<file path="src/rtl/jtpopeye_colmix_if.sv">
// jtpopeye_colmix_if
// Groups the pixel, palette-load and video-output signals of the colour mixer.
//   master : the producer side (pixel sources, ROM download path, video sink)
//   slave  : the colour mixer itself
// Signals:
//   pxl_cen                   pixel clock enable
//   BAKC, BKPAL               background colour index and palette bank bit
//   OBJC                      object colour, OBJC[1:0]==0 is transparent
//   TXT_PXL, TXTC             text pixel on and text colour index
//   LHBL, LVBL                active-low blanking, aligned with pixel inputs
//   prog_addr/data/we         palette RAM write port
//   red, green, blue          3-3-2 RGB output
//   LHBL_dly, LVBL_dly        blanking aligned with RGB output
//   gfx_en                    layer enables, only with JTPOPEYE_LAYER_MASK_EN
interface jtpopeye_colmix_if;
  logic       pxl_cen;
  logic [3:0] BAKC;
  logic       BKPAL;
  logic [5:0] OBJC;
  logic       TXT_PXL;
  logic [3:0] TXTC;
  logic       LHBL;
  logic       LVBL;
  logic [6:0] prog_addr;
  logic [7:0] prog_data;
  logic       prog_we;
  logic [2:0] red;
  logic [2:0] green;
  logic [1:0] blue;
  logic       LHBL_dly;
  logic       LVBL_dly;
`ifdef JTPOPEYE_LAYER_MASK_EN
  logic [2:0] gfx_en;
`endif

  modport master (
`ifdef JTPOPEYE_LAYER_MASK_EN
    output gfx_en,
`endif
    output pxl_cen, BAKC, BKPAL, OBJC, TXT_PXL, TXTC, LHBL, LVBL,
    output prog_addr, prog_data, prog_we,
    input  red, green, blue, LHBL_dly, LVBL_dly
  );

  modport slave (
`ifdef JTPOPEYE_LAYER_MASK_EN
    input  gfx_en,
`endif
    input  pxl_cen, BAKC, BKPAL, OBJC, TXT_PXL, TXTC, LHBL, LVBL,
    input  prog_addr, prog_data, prog_we,
    output red, green, blue, LHBL_dly, LVBL_dly
  );
endinterface

</file>
<file path="src/rtl/jtpopeye_colmix.sv">
// jtpopeye_colmix
// Colour mixer and palette stage behind the background generator. Picks the
// winning layer (text > object > background), looks it up in a 128x8 palette
// RAM loaded from the ROM download path, applies blanking and drives 3-3-2 RGB.
// Three-stage pipeline advancing on pxl_cen: priority/address, palette read,
// output. Palette writes happen on any clk and are not gated by pxl_cen.
// Ports:
//   clk   system clock
//   rst   asynchronous active-high reset (palette contents are kept)
//   bus   jtpopeye_colmix_if.slave, pixel/palette/video signals
// Parameters:
//   INVERT       1 = palette byte inverted before RGB split (active-low dumps)
//   BLANK_LEVEL  RGB byte shown during blanking
// Optional build macro:
//   JTPOPEYE_LAYER_MASK_EN  adds bus.gfx_en[2:0] layer enables
//                           (bit0 background, bit1 object, bit2 text)
module jtpopeye_colmix #(
  parameter int         INVERT      = 0,
  parameter logic [7:0] BLANK_LEVEL = 8'h00
) (
  input logic              clk,
  input logic              rst,
  jtpopeye_colmix_if.slave bus
);

  localparam logic [7:0] PAL_MASK = (INVERT != 0) ? 8'hFF : 8'h00;

  logic [2:0] gfx_en;
  logic       txt_on;
  logic       obj_on;
  logic [6:0] addr_nx;

  logic [6:0] addr_s1;
  logic       lhbl_s1;
  logic       lvbl_s1;
  logic [7:0] pal_s2;
  logic       lhbl_s2;
  logic       lvbl_s2;
  logic [7:0] rgb;
  logic       lhbl_out;
  logic       lvbl_out;

  logic [7:0] ram [0:127];

`ifdef JTPOPEYE_LAYER_MASK_EN
  assign gfx_en = bus.gfx_en;
`else
  assign gfx_en = 3'b111;
`endif

  // Layer priority. A fully disabled scene falls back to entry 0.
  always_comb begin
    addr_nx = 7'h00;
    txt_on  = bus.TXT_PXL & gfx_en[2];
    obj_on  = (|bus.OBJC[1:0]) & gfx_en[1];
    if (txt_on)
      addr_nx = {3'b010, bus.TXTC};
    else if (obj_on)
      addr_nx = {1'b1, bus.OBJC};
    else if (gfx_en[0])
      addr_nx = {2'b00, bus.BKPAL, bus.BAKC};
    else
      addr_nx = 7'h00;
  end

  // Palette storage has no reset so its contents survive a pipeline reset.
  always_ff @(posedge clk) begin
    if (bus.prog_we)
      ram[bus.prog_addr] <= bus.prog_data;
  end

  // The read below samples the RAM before this edge's write lands, so a
  // same-clock write/read collision returns the old byte.
  always_ff @(posedge clk or posedge rst) begin
    if (rst) begin
      addr_s1  <= 7'h00;
      lhbl_s1  <= 1'b0;
      lvbl_s1  <= 1'b0;
      pal_s2   <= 8'h00;
      lhbl_s2  <= 1'b0;
      lvbl_s2  <= 1'b0;
      rgb      <= 8'h00;
      lhbl_out <= 1'b0;
      lvbl_out <= 1'b0;
    end else if (bus.pxl_cen) begin
      addr_s1  <= addr_nx;
      lhbl_s1  <= bus.LHBL;
      lvbl_s1  <= bus.LVBL;
      pal_s2   <= ram[addr_s1];
      lhbl_s2  <= lhbl_s1;
      lvbl_s2  <= lvbl_s1;
      rgb      <= (lhbl_s2 && lvbl_s2) ? (pal_s2 ^ PAL_MASK) : BLANK_LEVEL;
      lhbl_out <= lhbl_s2;
      lvbl_out <= lvbl_s2;
    end
  end

  assign bus.red      = rgb[2:0];
  assign bus.green    = rgb[5:3];
  assign bus.blue     = rgb[7:6];
  assign bus.LHBL_dly = lhbl_out;
  assign bus.LVBL_dly = lvbl_out;

endmodule

</file>
<file path="src/flat_wrapper.sv">
// flat-port wrapper written by rule: the top's interface ports become plain ports
module jtpopeye_colmix_flat 
#(
  parameter int         INVERT      = 0,
  parameter logic [7:0] BLANK_LEVEL = 8'h00
)
  (clk, rst, bus_pxl_cen, bus_BAKC, bus_BKPAL, bus_OBJC, bus_TXT_PXL, bus_TXTC, bus_LHBL, bus_LVBL, bus_prog_addr, bus_prog_data, bus_prog_we, bus_red, bus_green, bus_blue, bus_LHBL_dly, bus_LVBL_dly);
  jtpopeye_colmix_if bus_i ();
  input logic clk;
  input logic rst;
  input wire logic [$bits(bus_i.pxl_cen)-1:0] bus_pxl_cen;
  input wire logic [$bits(bus_i.BAKC)-1:0] bus_BAKC;
  input wire logic [$bits(bus_i.BKPAL)-1:0] bus_BKPAL;
  input wire logic [$bits(bus_i.OBJC)-1:0] bus_OBJC;
  input wire logic [$bits(bus_i.TXT_PXL)-1:0] bus_TXT_PXL;
  input wire logic [$bits(bus_i.TXTC)-1:0] bus_TXTC;
  input wire logic [$bits(bus_i.LHBL)-1:0] bus_LHBL;
  input wire logic [$bits(bus_i.LVBL)-1:0] bus_LVBL;
  input wire logic [$bits(bus_i.prog_addr)-1:0] bus_prog_addr;
  input wire logic [$bits(bus_i.prog_data)-1:0] bus_prog_data;
  input wire logic [$bits(bus_i.prog_we)-1:0] bus_prog_we;
  output wire logic [$bits(bus_i.red)-1:0] bus_red;
  output wire logic [$bits(bus_i.green)-1:0] bus_green;
  output wire logic [$bits(bus_i.blue)-1:0] bus_blue;
  output wire logic [$bits(bus_i.LHBL_dly)-1:0] bus_LHBL_dly;
  output wire logic [$bits(bus_i.LVBL_dly)-1:0] bus_LVBL_dly;
  assign bus_i.pxl_cen = bus_pxl_cen;
  assign bus_i.BAKC = bus_BAKC;
  assign bus_i.BKPAL = bus_BKPAL;
  assign bus_i.OBJC = bus_OBJC;
  assign bus_i.TXT_PXL = bus_TXT_PXL;
  assign bus_i.TXTC = bus_TXTC;
  assign bus_i.LHBL = bus_LHBL;
  assign bus_i.LVBL = bus_LVBL;
  assign bus_i.prog_addr = bus_prog_addr;
  assign bus_i.prog_data = bus_prog_data;
  assign bus_i.prog_we = bus_prog_we;
  assign bus_red = bus_i.red;
  assign bus_green = bus_i.green;
  assign bus_blue = bus_i.blue;
  assign bus_LHBL_dly = bus_i.LHBL_dly;
  assign bus_LVBL_dly = bus_i.LVBL_dly;
  jtpopeye_colmix #(.INVERT(INVERT), .BLANK_LEVEL(BLANK_LEVEL)) u_core (.clk(clk), .rst(rst), .bus(bus_i));
endmodule
</file>
<file path="config.mk">
export PLATFORM = ihp-sg13g2
export DESIGN_NAME = jtpopeye_colmix_flat
export DESIGN_NICKNAME = d
export VERILOG_FILES = /design/src/rtl/jtpopeye_colmix_if.sv /design/src/rtl/jtpopeye_colmix.sv /design/src/flat_wrapper.sv
export SDC_FILE = /design/constraint.sdc
export NUM_CORES = 1
export LEC_CHECK = 0
export ABC_CLOCK_PERIOD_IN_PS = 1300
export BUFFER_PORTS_ARGS = -buffer_cell sg13g2_buf_4
export CORE_MARGIN = 35
export CORE_UTILIZATION = 44
export CTS_CLUSTER_SIZE = 7
export DETAILED_ROUTE_END_ITERATION = 10
export SLEW_MARGIN = 20
export SYNTH_ARGS = -nofsm -noshare
export SYNTH_HDL_FRONTEND = slang
export SYNTH_SLANG_ARGS = --single-unit
</file>
<file path="constraint.sdc">
create_clock -name clk -period 1.3 [get_ports clk]
set_input_delay 0.26 -clock clk [delete_from_list [all_inputs] [get_ports clk]]
set_output_delay 0.26 -clock clk [all_outputs]
set_load 0.05 [all_outputs]
</file>
After elaboration in Yosys (flattened, before gate mapping)
Memory sizes are Yosys's and may differ from the RTL's. A register that Yosys moved wholly into a read port is not among the register bits.
Index checks and enable logic that the tools add are counted.
{"block": "op_classes", "addsub": 0, "mul": 0, "div_mod_pow": 0, "magnitude_cmp": 0, "n_eq_ne": 0, "n_shift": 0, "mux": 5, "bitwise_logic": 0, "n_reduce_logical": 2}
{"operator": "7-bit two-way mux", "count": 2}
{"operator": "8-bit two-way mux", "count": 1}
{"operator": "1-bit two-way mux", "count": 2}
{"operator": "2-bit OR reduction", "count": 1}
{"operator": "1-bit logical AND", "count": 1}
{"block": "word_totals", "regBits": 21, "latch_bits": 0, "ram_bits": 1024, "mem_bits_ro": 0, "input_bits": 37, "output_inout_bits": 10, "wordCells": 16, "memories": 1}
{"memory": "u_core.ram", "depth": 128, "word_bits": 8, "rd": 1, "rd_ports_with_merged_regs": 1, "wr": 1, "line_no": "jtpopeye_colmix.sv:43", "text": "logic [7:0] ram [0:127];"}

Longest topological paths before layout
Gate-level depths: netlist of run 1.
{"block": "logic_depth", "depth_word": 3, "depth_mapped": 11, "ltp_nobuf": 7}

Worst setup path after synthesis of run 1
Ideal clock, no wire load.
{"block": "synth_timing", "path_type": "register to register", "startpoint": "reg u_core.addr_s1[2]", "endpoint": "reg u_core.pal_s2[6] (read register of u_core.ram)", "setup_ps": 119, "arrival_ps": 1248, "required_ps": 1181, "setup_slack_ps": -67, "stages_incl_launch_ff": 10, "path_buffers": 3, "period_less_slack_ps": 1367, "cell_sequence": "dfrbpq_1 buf_8 buf_16 buf_16 mux4_1 mux4_1 mux2_1 a221oi_1 o21ai_1 or2_1"}
{"element": "start, declared", "line_no": "jtpopeye_colmix.sv:33", "text": "logic [6:0] addr_s1;"}
{"element": "start signal, assigned", "line_no": "jtpopeye_colmix.sv:86", "text": "addr_s1 <= addr_nx;"}
{"element": "end, declared", "line_no": "jtpopeye_colmix.sv:36", "text": "logic [7:0] pal_s2;"}

==> results.md, run 1 <==
- Initial antenna violation count: 0
- Metal3 Use GR: 0.156
- HPWL Detailed: 142,000 µm
- CP Max Fanout: 7
- Fin Clk Skew: 9.94 ps
- Worst-margin pin slew: 404 ps
- Die Width: 525 µm
- Mapped cell area: 91,200 µm²
- Clock Latency Late Sink: 420 ps
- DRC: 0
- PwrDens: 799 nW/µm²
- Slowest CP cell: o21ai_1
- Mapped Avg Cell Area: 27.3 µm²
- Final Instance Area: 115,000 µm²
- Vias in the first global route: 33,000
- DRT iter0 DRCs: 1,428
- First-pass DRT Iterations: 4
- Fin crit share: 1.38
- Clock buffer depth: 4
- Post-route ant nets: 0
- RSZ-0062 raised after global routing: true
- CTS tree: built
- Post-Synthesis Cells: 3,341
- Area leader, netlist: dfrbpq_1
- Register area share after synthesis: 0.566
- Layout Utilization: 0.560
- CP startpoint kind: flip-flop
- Most frequent cell after synthesis: mux2_1
- P_leak: 6590 nW
- Top cells by count, synth: 1,082 x mux2_1, 1,053 x dfrbpq_1, 264 x mux4_1
- Cells along the critical path: buf_8 -> buf_1 -> buf_2 -> nand2b_1 -> buf_8 -> nor2_1 -> nor4_1 -> a21oi_1 -> o21ai_1 -> o21ai_1 -> buf_4 -> nand3b_1
- Die Area: 276,000 µm²
- Worst rel slew slack: 0.839
- Site Rows: 119
- Ant diodes: 0
- # nets final: 5,038
- Initial Utilization: 0.446
- Dominant synthesized flop cell: dfrbpq_1
- CP bufs+invs: 5
- Number of port buffers: 46
- Max frequency: 559 MHz
- Number of tapcells: 0
- Worst IR drop on VDD: 21,700 µV
- Top post-synthesis cells by area: dfrbpq_1 57%, mux2_1 22%, mux4_1 11%, buf_4 1.9%, buf_1 1.1%
- Final hold vios: 0
- Critical path type: flip-flop to flip-flop
- H-tree depth: 5
- Metal4 Usage GRT: 0.000851
- Largest net degree at the start of global routing: 17
- Critical Path RT: 1600 ps
- Synth warn: 1
- Total grt overflow: 0
- Fillers: 9,935
- Routed vias/inst: 6.08
- Max-fanout violation count: 1
- Status: finished, violations left
- Synth cell types: 31
- Metal2 Usage GRT: 0.199
- Share of the synthesized area in the top cell type: 0.566
- Crit end category: flip-flop
- Die height: 525 µm
- Post-Route WL: 191,000 µm
- First-pass GRT wire length: 274,000 µm
- Setup TNS: -3560 ps
- Maximum capacitance violations: 0
- Failing checks: max-fanout violations, negative setup slack
- Total number of vias: 30,400
- CTS Buf Count: 200
- Root Driver: buf_16
- Total Routing Usage GR: 0.0881
- Number of clock sinks: 1,053
- Crit path time final: 1790 ps
- Placed instance area: 104,000 µm²
- Share of cells above drive strength 1: 0.149
- Clock transition at path regs: 20 ps
- Max stage delay on crit path: 270 ps
- # IOs: 47
- Core area: 205,000 µm²
- Final Wtd Congestion: 0.510
- Final setup fails: 8
- GRT busiest layer: Metal2
- Final slew viol count: 0
- Synthesized flop and latch total: 1,053
- Area Overhead vs Synth: 25.7%
- Worst hold path class: primary input to flip-flop
- Total Power: 91.6 mW
- Worst Slack Setup Final: -489 ps
- CP delay by family, top: buffers and inverters
- Avg WL per Cell: 38.1 µm
- Arr. time, crit path: 2090 ps
==> through the flow <==
step	setup WS (ps)	std cells	hold slack [ps]
2_1_floorplan	-55.4	4364	267
5_1_grt	-537	5009	30.8
3_5_place_dp	-579	4772	288
3_3_place_gp	-566	4772	287
6_report	-489	5009	114
4_1_cts	-505	4996	22.6
==> sequential cells by signal, summed over array words and instances (netlist names) <==
name                 cells
u_core.addr_s1           7
u_core.lhbl_s1           1
u_core.lvbl_s2           1
u_core.rgb               8
u_core.bus.LVBL_dly      1
u_core.bus.LHBL_dly      1
u_core.ram            1024
u_core.pal_s2            8
u_core.lvbl_s1           1
u_core.lhbl_s2           1
==> power by group <==
group / internal, mW / total, mW / switching, mW
Combinational: 5.30 / 8.98 / 3.68
Clock: 23.4 / 34.2 / 10.8
Sequential: 47.5 / 48.5 / 0.981
==> layer usage <==
layer	routed length [µm]	share of wire
Metal4	3380	0.018
Metal2	96100	0.50
Metal3	91400	0.48
Metal5	156	0.00082
==> timing repair <==
item | in CTS | in global routing
pin swaps | 28 | 22
setup buffers | 13 | 13
endpoints found under the setup margin | 8 | 8
hold buffers | 2 | 0
endpoints found under the hold margin | 2 | 0
gates resized for setup | 57 | 23
==> cells in the final DEF (no fill, tap or decap), types with 5 or more instances in the layout <==
cell | netlist | routed
nor2b_1 | 17 | 17
inv_1 | 17 | 17
inv_2 | 5 | 5
buf_8 | 39 | 204
dfrbpq_1 | 1053 | 1051
nor4_1 | 10 | 5
nor2_1 | 122 | 120
a22oi_1 | 26 | 26
mux2_1 | 1082 | 1077
a221oi_1 | 16 | 16
nand2_1 | 83 | 78
nor4_2 | 1 | 6
o21ai_1 | 59 | 59
nand4_1 | 14 | 14
mux2_2 | 0 | 5
or2_1 | 12 | 12
buf_4 | 119 | 136
buf_16 | 18 | 235
a21oi_1 | 48 | 39
tiehi | 1 | 1024
nand2b_1 | 34 | 34
nand2_2 | 0 | 5
buf_2 | 89 | 130
a21oi_2 | 0 | 9
buf_1 | 135 | 337
and2_1 | 23 | 22
nand3_1 | 41 | 41
mux4_1 | 264 | 264
==> path summary, 6_finish.rpt <==
kind	slack [ps]	cells past startpoint	endpoint	startpoint
min in group asynchronous	180	2	u_core.bus.LVBL_dly	rst
setup / recovery	-490	12	u_core.pal_s2[2]	u_core.addr_s1[0]
setup reg to reg	-490	12	u_core.pal_s2[2]	u_core.addr_s1[0]
hold reg to reg	290	2	u_core.rgb[3]	u_core.rgb[3]
hold / removal	110	2	u_core.ram[20][3]	bus_prog_data[3]
max in group asynchronous	830	3	u_core.lhbl_s1	rst
==> kinds of logic (layout without fill, tap and decap cells) <==
logic type	after synthesis	after routing	share of synthesized area
AO/OA/AOI/OAI	150	150	0.0164
buffers and inverters	422	1067	0.0590
flip-flops	1053	1053	0.566
multiplexers	1346	1346	0.325
other	1	1024	0.0000796
AND/OR/NAND/NOR	369	369	0.0335
==> final cells by class <==
type / instances / area [µm²] / share of cell area
Sequential cell: 1053 / 51600 / 0.450
Multi-Input combinational cell: 1865 / 34400 / 0.300
Timing Repair Buffer: 835 / 11600 / 0.101
Clock buffer: 209 / 9480 / 0.0827
Tie cell: 1024 / 7430 / 0.0648
Inverter: 22 / 129 / 0.00112
Clock inverter: 1 / 10.9 / 0.0000949
No activity file was read; power rests on OpenSTA's default activity.
==> run 2: changes to the inputs <==
- ABC_CLOCK_PERIOD_IN_PS: 1300 -> 2100
- clock period: 1.3 -> 2.1 ns (I/O delays scaled with it)
==> results.md, run 2 (synthesis gave the netlist of run 1 again) <==
- Status: finished, violations left
- Failing checks: max-fanout violations
- Min-delay src: bus_LHBL
- First-pass DRT Iterations: 5 (+1)
- PwrDens: 516 nW/µm² (-35%)
- Critical Path RT: 2400 ps (+800 ps)
- Initial Utilization: 0.446 (unchanged)
- Ant diodes: 0 (unchanged)
- Worst rel slew slack: 0.762 (-0.0768)
- Hold_ws: 190 ps (+76.3 ps)
- Final setup fails: 0 (-8)
- Site Rows: 119 (unchanged)
- Metal2 WL: 93,000 µm (-3.1%)
- Core area: 205,000 µm² (unchanged)
- Vias in the first global route: 32,200 (-2.3%)
- Worst hold path class: primary input to flip-flop
- Worst r2r path cells: 10 (-2)
- Setup TNS: 0 ps (+3560 ps)
- Post-route ant nets: 0 (unchanged)
- Hold Path End: u_core.lhbl_s1
- CP Max Fanout: 8 (+1)
- # IOs: 47 (unchanged)
- Largest net degree at the start of global routing: 17 (unchanged)
- Final slew viol count: 0 (unchanged)
- Die Width: 525 µm (unchanged)
- # nets final: 4,815 (-4.4%)
- Initial antenna violation count: 1 (+1)
- CP startpoint kind: flip-flop
- Max frequency: 516 MHz (-7.7%)
- CP bufs+invs: 3 (-2)
- Final hold vios: 0 (unchanged)
- Worst-margin pin slew: 597 ps (+193 ps)
- Wire length on Metal3: 90,200 µm (-1.3%)
- Crit end category: flip-flop
- Max stage delay on crit path: 270 ps (about the same)
- Number of clock sinks: 1,053 (unchanged)
- Critical path type: flip-flop to flip-flop
- Share of cells above drive strength 1: 0.0942 (-0.0547)
- Detail Route Metal4 WL: 3300 µm (-2.2%)
- Number of port buffers: 46 (unchanged)
- HPWL Detailed: 139,000 µm (-2.1%)
- Total grt overflow: 0 (unchanged)
- Die height: 525 µm (unchanged)
- Slowest CP cell: buf_1
- Area Overhead vs Synth: 19.1%
- Critical path origin: u_core.addr_s1[2]
- RSZ-0062 raised after global routing: false
- Avg WL per Cell: 39.1 µm (+2.5%)
- Clock buffer depth: 4 (unchanged)
- Commonest non-fill, non-tap cell in the layout: mux2_1
- DRC: 0 (unchanged)
- Post-Route WL: 187,000 µm (-2.0%)
- Clock Latency Late Sink: 420 ps (about the same)
- Worst IR drop on VDD: 13,100 µV (-40%)
- Maximum capacitance violations: 0 (unchanged)
- Commonest non-fill, non-tap cells in the layout: 1,082 x mux2_1, 1,052 x dfrbpq_1, 1,024 x tiehi
- Final Wtd Congestion: 0.484 (-5.0%)
- H-tree depth: 5 (unchanged)
- Fin Clk Skew: 10.5 ps (+0.543 ps)
- Routed vias/inst: 6.15 (+1.2%)
- Largest registers: u_core.ram: 1024 flops, u_core.pal_s2: 8 flops, u_core.rgb: 8 flops
- Layout Utilization: 0.531 (-0.0295)
- P_leak: 6800 nW (+3.2%)
- CTS Hold Buffers Added: 0 (-2)
- Cells along the critical path: buf_8 -> buf_1 -> buf_1 -> mux2_1 -> a221oi_1 -> o21ai_1 -> nand4_1 -> o21ai_1 -> o21ai_1 -> nand3b_1
- DRT iter0 DRCs: 1,300 (-9.0%)
- Max FFs per register: 1,024 (unchanged)
- Most flops, register: u_core.ram
- Crit path time final: 1940 ps (+149 ps)
- Arr. time, crit path: 2230 ps (+140 ps)
- Max-fanout violation count: 1 (unchanged)
- Fin crit share: 0.923 (-0.453)
- CP dominant cell by count: o21ai_1
- Total Routing Usage GR: 0.0864 (-0.00162)
- Number of tapcells: 0 (unchanged)
- WHS Path Cells: 2 (unchanged)
- Reg2reg end: u_core.pal_s2[2]
- Worst r2r src: u_core.addr_s1[2]
- Clock transition at path regs: 20 ps (about the same)
- Root Driver: buf_16
- CP delay by family, top: compound AO/OA/AOI/OAI gates
- CTS Buf Count: 200 (unchanged)
- CTS tree: built
- First-pass GRT wire length: 269,000 µm (-1.7%)
- Total number of vias: 29,400 (-3.3%)
- Reg2reg setup slack: 160 ps (+650 ps)
- Max layer used: Metal5
- Die Area: 276,000 µm² (unchanged)
run 2: changes by cell type in the layout (fill, tap and decap cells not counted), sizes merged:
cell         change
buf            -221
dlygate4sd3      -2
run 2: cell type report:
class / count / area [µm²]
multi-input combinational: 1865 / 34200
inverter: 22 / 129
clock inverter: 1 / 10.9
timing repair buffer: 612 / 5730
tie: 1024 / 7430
fill: 10400 / 96100
clock buffer: 209 / 9480
sequential: 1053 / 51600
run 2: timing repair:
| action | 4_1_cts | 5_1_grt |
|---|---|---|
| setup endpoints to repair | 0 | 6 |
| setup buffers | 0 | 0 |
| resized for setup | 0 | 2 |
run 2: layer usage:
layer   vias up  track usage
Metal5        -     0.000833
Metal4       30      0.00182
Metal3      395        0.153
Metal2    13900        0.193
Metal1    15100            -
run 2: per-stage QoR:
step / setup WS (ps) / power [mW] / area (µm²) / instances
after floorplan: 695 / 33.8 / 98600 / 4364
after global placement: 23.7 / 35.0 / 99100 / 4576
after detailed placement: 81.6 / 35.1 / 99100 / 4576
after CTS: 16.4 / 56.1 / 109000 / 4786
after global routing: 54.4 / 57.4 / 109000 / 4786
final: 162 / 56.1 / 109000 / 4786
run 2: worst max-delay path by stage:
stage | endpoint | slack [ps] | cells past startpoint
after floorplan | u_core.ram[126][7] | 690 | 9
after global placement | u_core.pal_s2[5] | 20 | 7
after detailed placement | u_core.pal_s2[5] | 80 | 7
after CTS | u_core.pal_s2[5] | 20 | 7
after global routing | u_core.pal_s2[5] | 50 | 10
final | u_core.pal_s2[2] | 160 | 10
run 2: where the power goes:
part	internal, mW	switching, mW
Combinational	2.76	2.15
Sequential	29.4	0.608
Clock	14.5	6.71
==> run 3: changes to the inputs <==
- CORE_UTILIZATION: 44 -> 50
- PLACE_DENSITY: not set -> 0.68
==> results.md, run 3 (synthesis gave the netlist of run 1 again) <==
- HPWL Detailed: 135,000 µm (-2.9%)
- First-pass DRT Iterations: 5 (unchanged)
- CP Max Fanout: 8 (unchanged)
- CP bufs+invs: 3 (unchanged)
- Hold Path End: u_core.addr_s1[5]
- Routed vias/inst: 6.12 (-0.44%)
- Root Driver: buf_16
- Initial antenna violation count: 1 (unchanged)
- Worst IR drop on VDD: 11,300 µV (-14%)
- Cells along the critical path: buf_2 -> buf_1 -> mux4_1 -> mux4_1 -> nor2_1 -> nor4_1 -> buf_1 -> a221oi_1 -> o21ai_1
- Max-fanout violation count: 1 (unchanged)
- Failing checks: max-fanout violations
- Max frequency: 521 MHz (+0.92%)
- Area Overhead vs Synth: 19.1% (about the same)
- Total Routing Usage GR: 0.0929 (+0.00649)
- Die Area: 247,000 µm² (-10%)
- Core area: 181,000 µm² (-12%)
- Post-Route WL: 182,000 µm (-2.9%)
- Critical Path RT: 2380 ps (-20 ps)
- Placed instance area: 99,100 µm² (about the same)
- Clock transition at path regs: 30 ps (about the same)
- Ant diodes: 0 (unchanged)
- Slowest CP cell: dfrbpq_1
- Status: finished, violations left
- Worst r2r src: u_core.addr_s1[0]
- Number of tapcells: 0 (unchanged)
- Final Wtd Congestion: 0.489 (+0.91%)
- Site Rows: 112 (-5.9%)
- Crit end category: flip-flop
- Fin Clk Skew: 65.7 ps (+55.2 ps)
- CTS Buf Count: 200 (unchanged)
- Reg2reg end: u_core.pal_s2[3]
- Die height: 497 µm (-5.4%)
- H-tree depth: 5 (unchanged)
- Fin crit share: 0.915 (-0.00846)
- First-pass GRT wire length: 264,000 µm (-1.8%)
- Worst rel slew slack: 0.782 (+0.0200)
- Final slew viol count: 0 (unchanged)
- Worst hold path class: primary input to flip-flop
- Crit path time final: 1920 ps (-17.8 ps)
- Largest net degree at the start of global routing: 17 (unchanged)
- Total number of vias: 29,300 (-0.31%)
- Most flops, register: u_core.ram
- Clock buffer depth: 4 (unchanged)
- Clock Latency Late Sink: 460 ps (+40 ps)
- Avg WL per Cell: 37.9 µm (-3.1%)
- CTS tree: built
- Postcts setup bufs: 0 (unchanged)
- DRT iter0 DRCs: 1,348 (+3.7%)
- Share of cells above drive strength 1: 0.0935 (-0.000744)
- Worst r2r path cells: 9 (-1)
- Setup TNS: 0 ps (unchanged)
- Die Width: 497 µm (-5.4%)
- Largest registers: u_core.ram: 1024 flops, u_core.pal_s2: 8 flops, u_core.rgb: 8 flops
- CP delay by family, top: buffers and inverters
- DRC: 0 (unchanged)
- # IOs: 47 (unchanged)
- Final setup fails: 0 (unchanged)
- RSZ-0062 raised after global routing: false
- Vias in the first global route: 32,200 (-0.11%)
- Max FFs per register: 1,024 (unchanged)
- Max stage delay on crit path: 300 ps (+30 ps)
- Initial Utilization: 0.505 (+0.0593)
- Min-delay src: bus_OBJC[5]
- Commonest non-fill, non-tap cell in the layout: mux2_1
- Number of port buffers: 46 (unchanged)
- PwrDens: 515 nW/µm² (-0.23%)
- P_leak: 5330 nW (-22%)
- Commonest non-fill, non-tap cells in the layout: 1,082 x mux2_1, 1,053 x dfrbpq_1, 1,024 x tiehi
- Reg2reg setup slack: 180 ps (+20 ps)
- CP startpoint kind: flip-flop
- Cells after DPL: 4,578 (+0.044%)
- Total grt overflow: 0 (unchanged)
- Number of non-filler instances in the completed layout: 4,792 (+0.13%)
- Number of clock sinks: 1,053 (unchanged)
- # nets final: 4,821 (+0.12%)
- Worst-margin pin slew: 547 ps (-50.1 ps)
- Critical path type: flip-flop to flip-flop
- Maximum capacitance violations: 0 (unchanged)
- Arr. time, crit path: 2200 ps (-30 ps)
- Post-route ant nets: 0 (unchanged)
- WHS Path Cells: 3 (+1)
- Layout Utilization: 0.601 (+0.0706)
- Final hold vios: 0 (unchanged)
- Final Instance Area: 109,000 µm² (about the same)
## run 3: cell type report
type / count / area [µm²]
Inverter: 22 / 129
Tie cell: 1024 / 7430
Clock buffer: 209 / 9480
Multi-Input combinational cell: 1865 / 34200
Timing Repair Buffer: 618 / 5740
Fill cell: 8350 / 72000
Clock inverter: 1 / 10.9
Sequential cell: 1053 / 51600
## run 3: worst min-delay path: cells and delay by family
kind / cells / cell delay (ps)
buffers and inverters: 1 / 60
AOI/OAI and AO/OA: 2 / 160
## run 3: timing repair
action,in CTS,in global routing
gates resized for setup,0,0
hold buffers,0,4
hold endpoints to repair,0,6
## run 3: routing by layer
metal	global-route usage	wire length [µm]	up-vias
Metal2	0.210	91000	13800
Metal3	0.164	87400	391
Metal5	0	13	-
Metal1	-	-	15200
Metal4	0.00138	3300	6
## run 3: per-stage QoR
step / worst slack, ps / hold slack [ps] / power (mW)
floorplan: 695 / 267 / 33.8
global placement: 147 / 282 / 34.9
detailed placement: 140 / 286 / 35.0
CTS: 107 / 51.2 / 56.0
global route: 16.5 / 68.6 / 57.3
finish: 179 / 270 / 56.0
## run 3: how the worst max path moves through the flow
stage / start / to / cells after the start
6_report: u_core.addr_s1[0] / u_core.pal_s2[3] / 9
3_3_place_gp: bus_prog_addr[5] / u_core.ram[56][1] / 7
3_5_place_dp: bus_prog_addr[5] / u_core.ram[56][2] / 7
2_1_floorplan: bus_prog_we / u_core.ram[126][7] / 9
4_1_cts: u_core.addr_s1[0] / u_core.pal_s2[3] / 9
5_1_grt: u_core.addr_s1[0] / u_core.pal_s2[7] / 8
## run 3: power breakdown
part | internal, mW | switching [mW]
Combinational | 2.74 | 2.12
Sequential | 29.4 | 0.604
Clock | 14.5 | 6.62
Total | 46.6 | 9.35
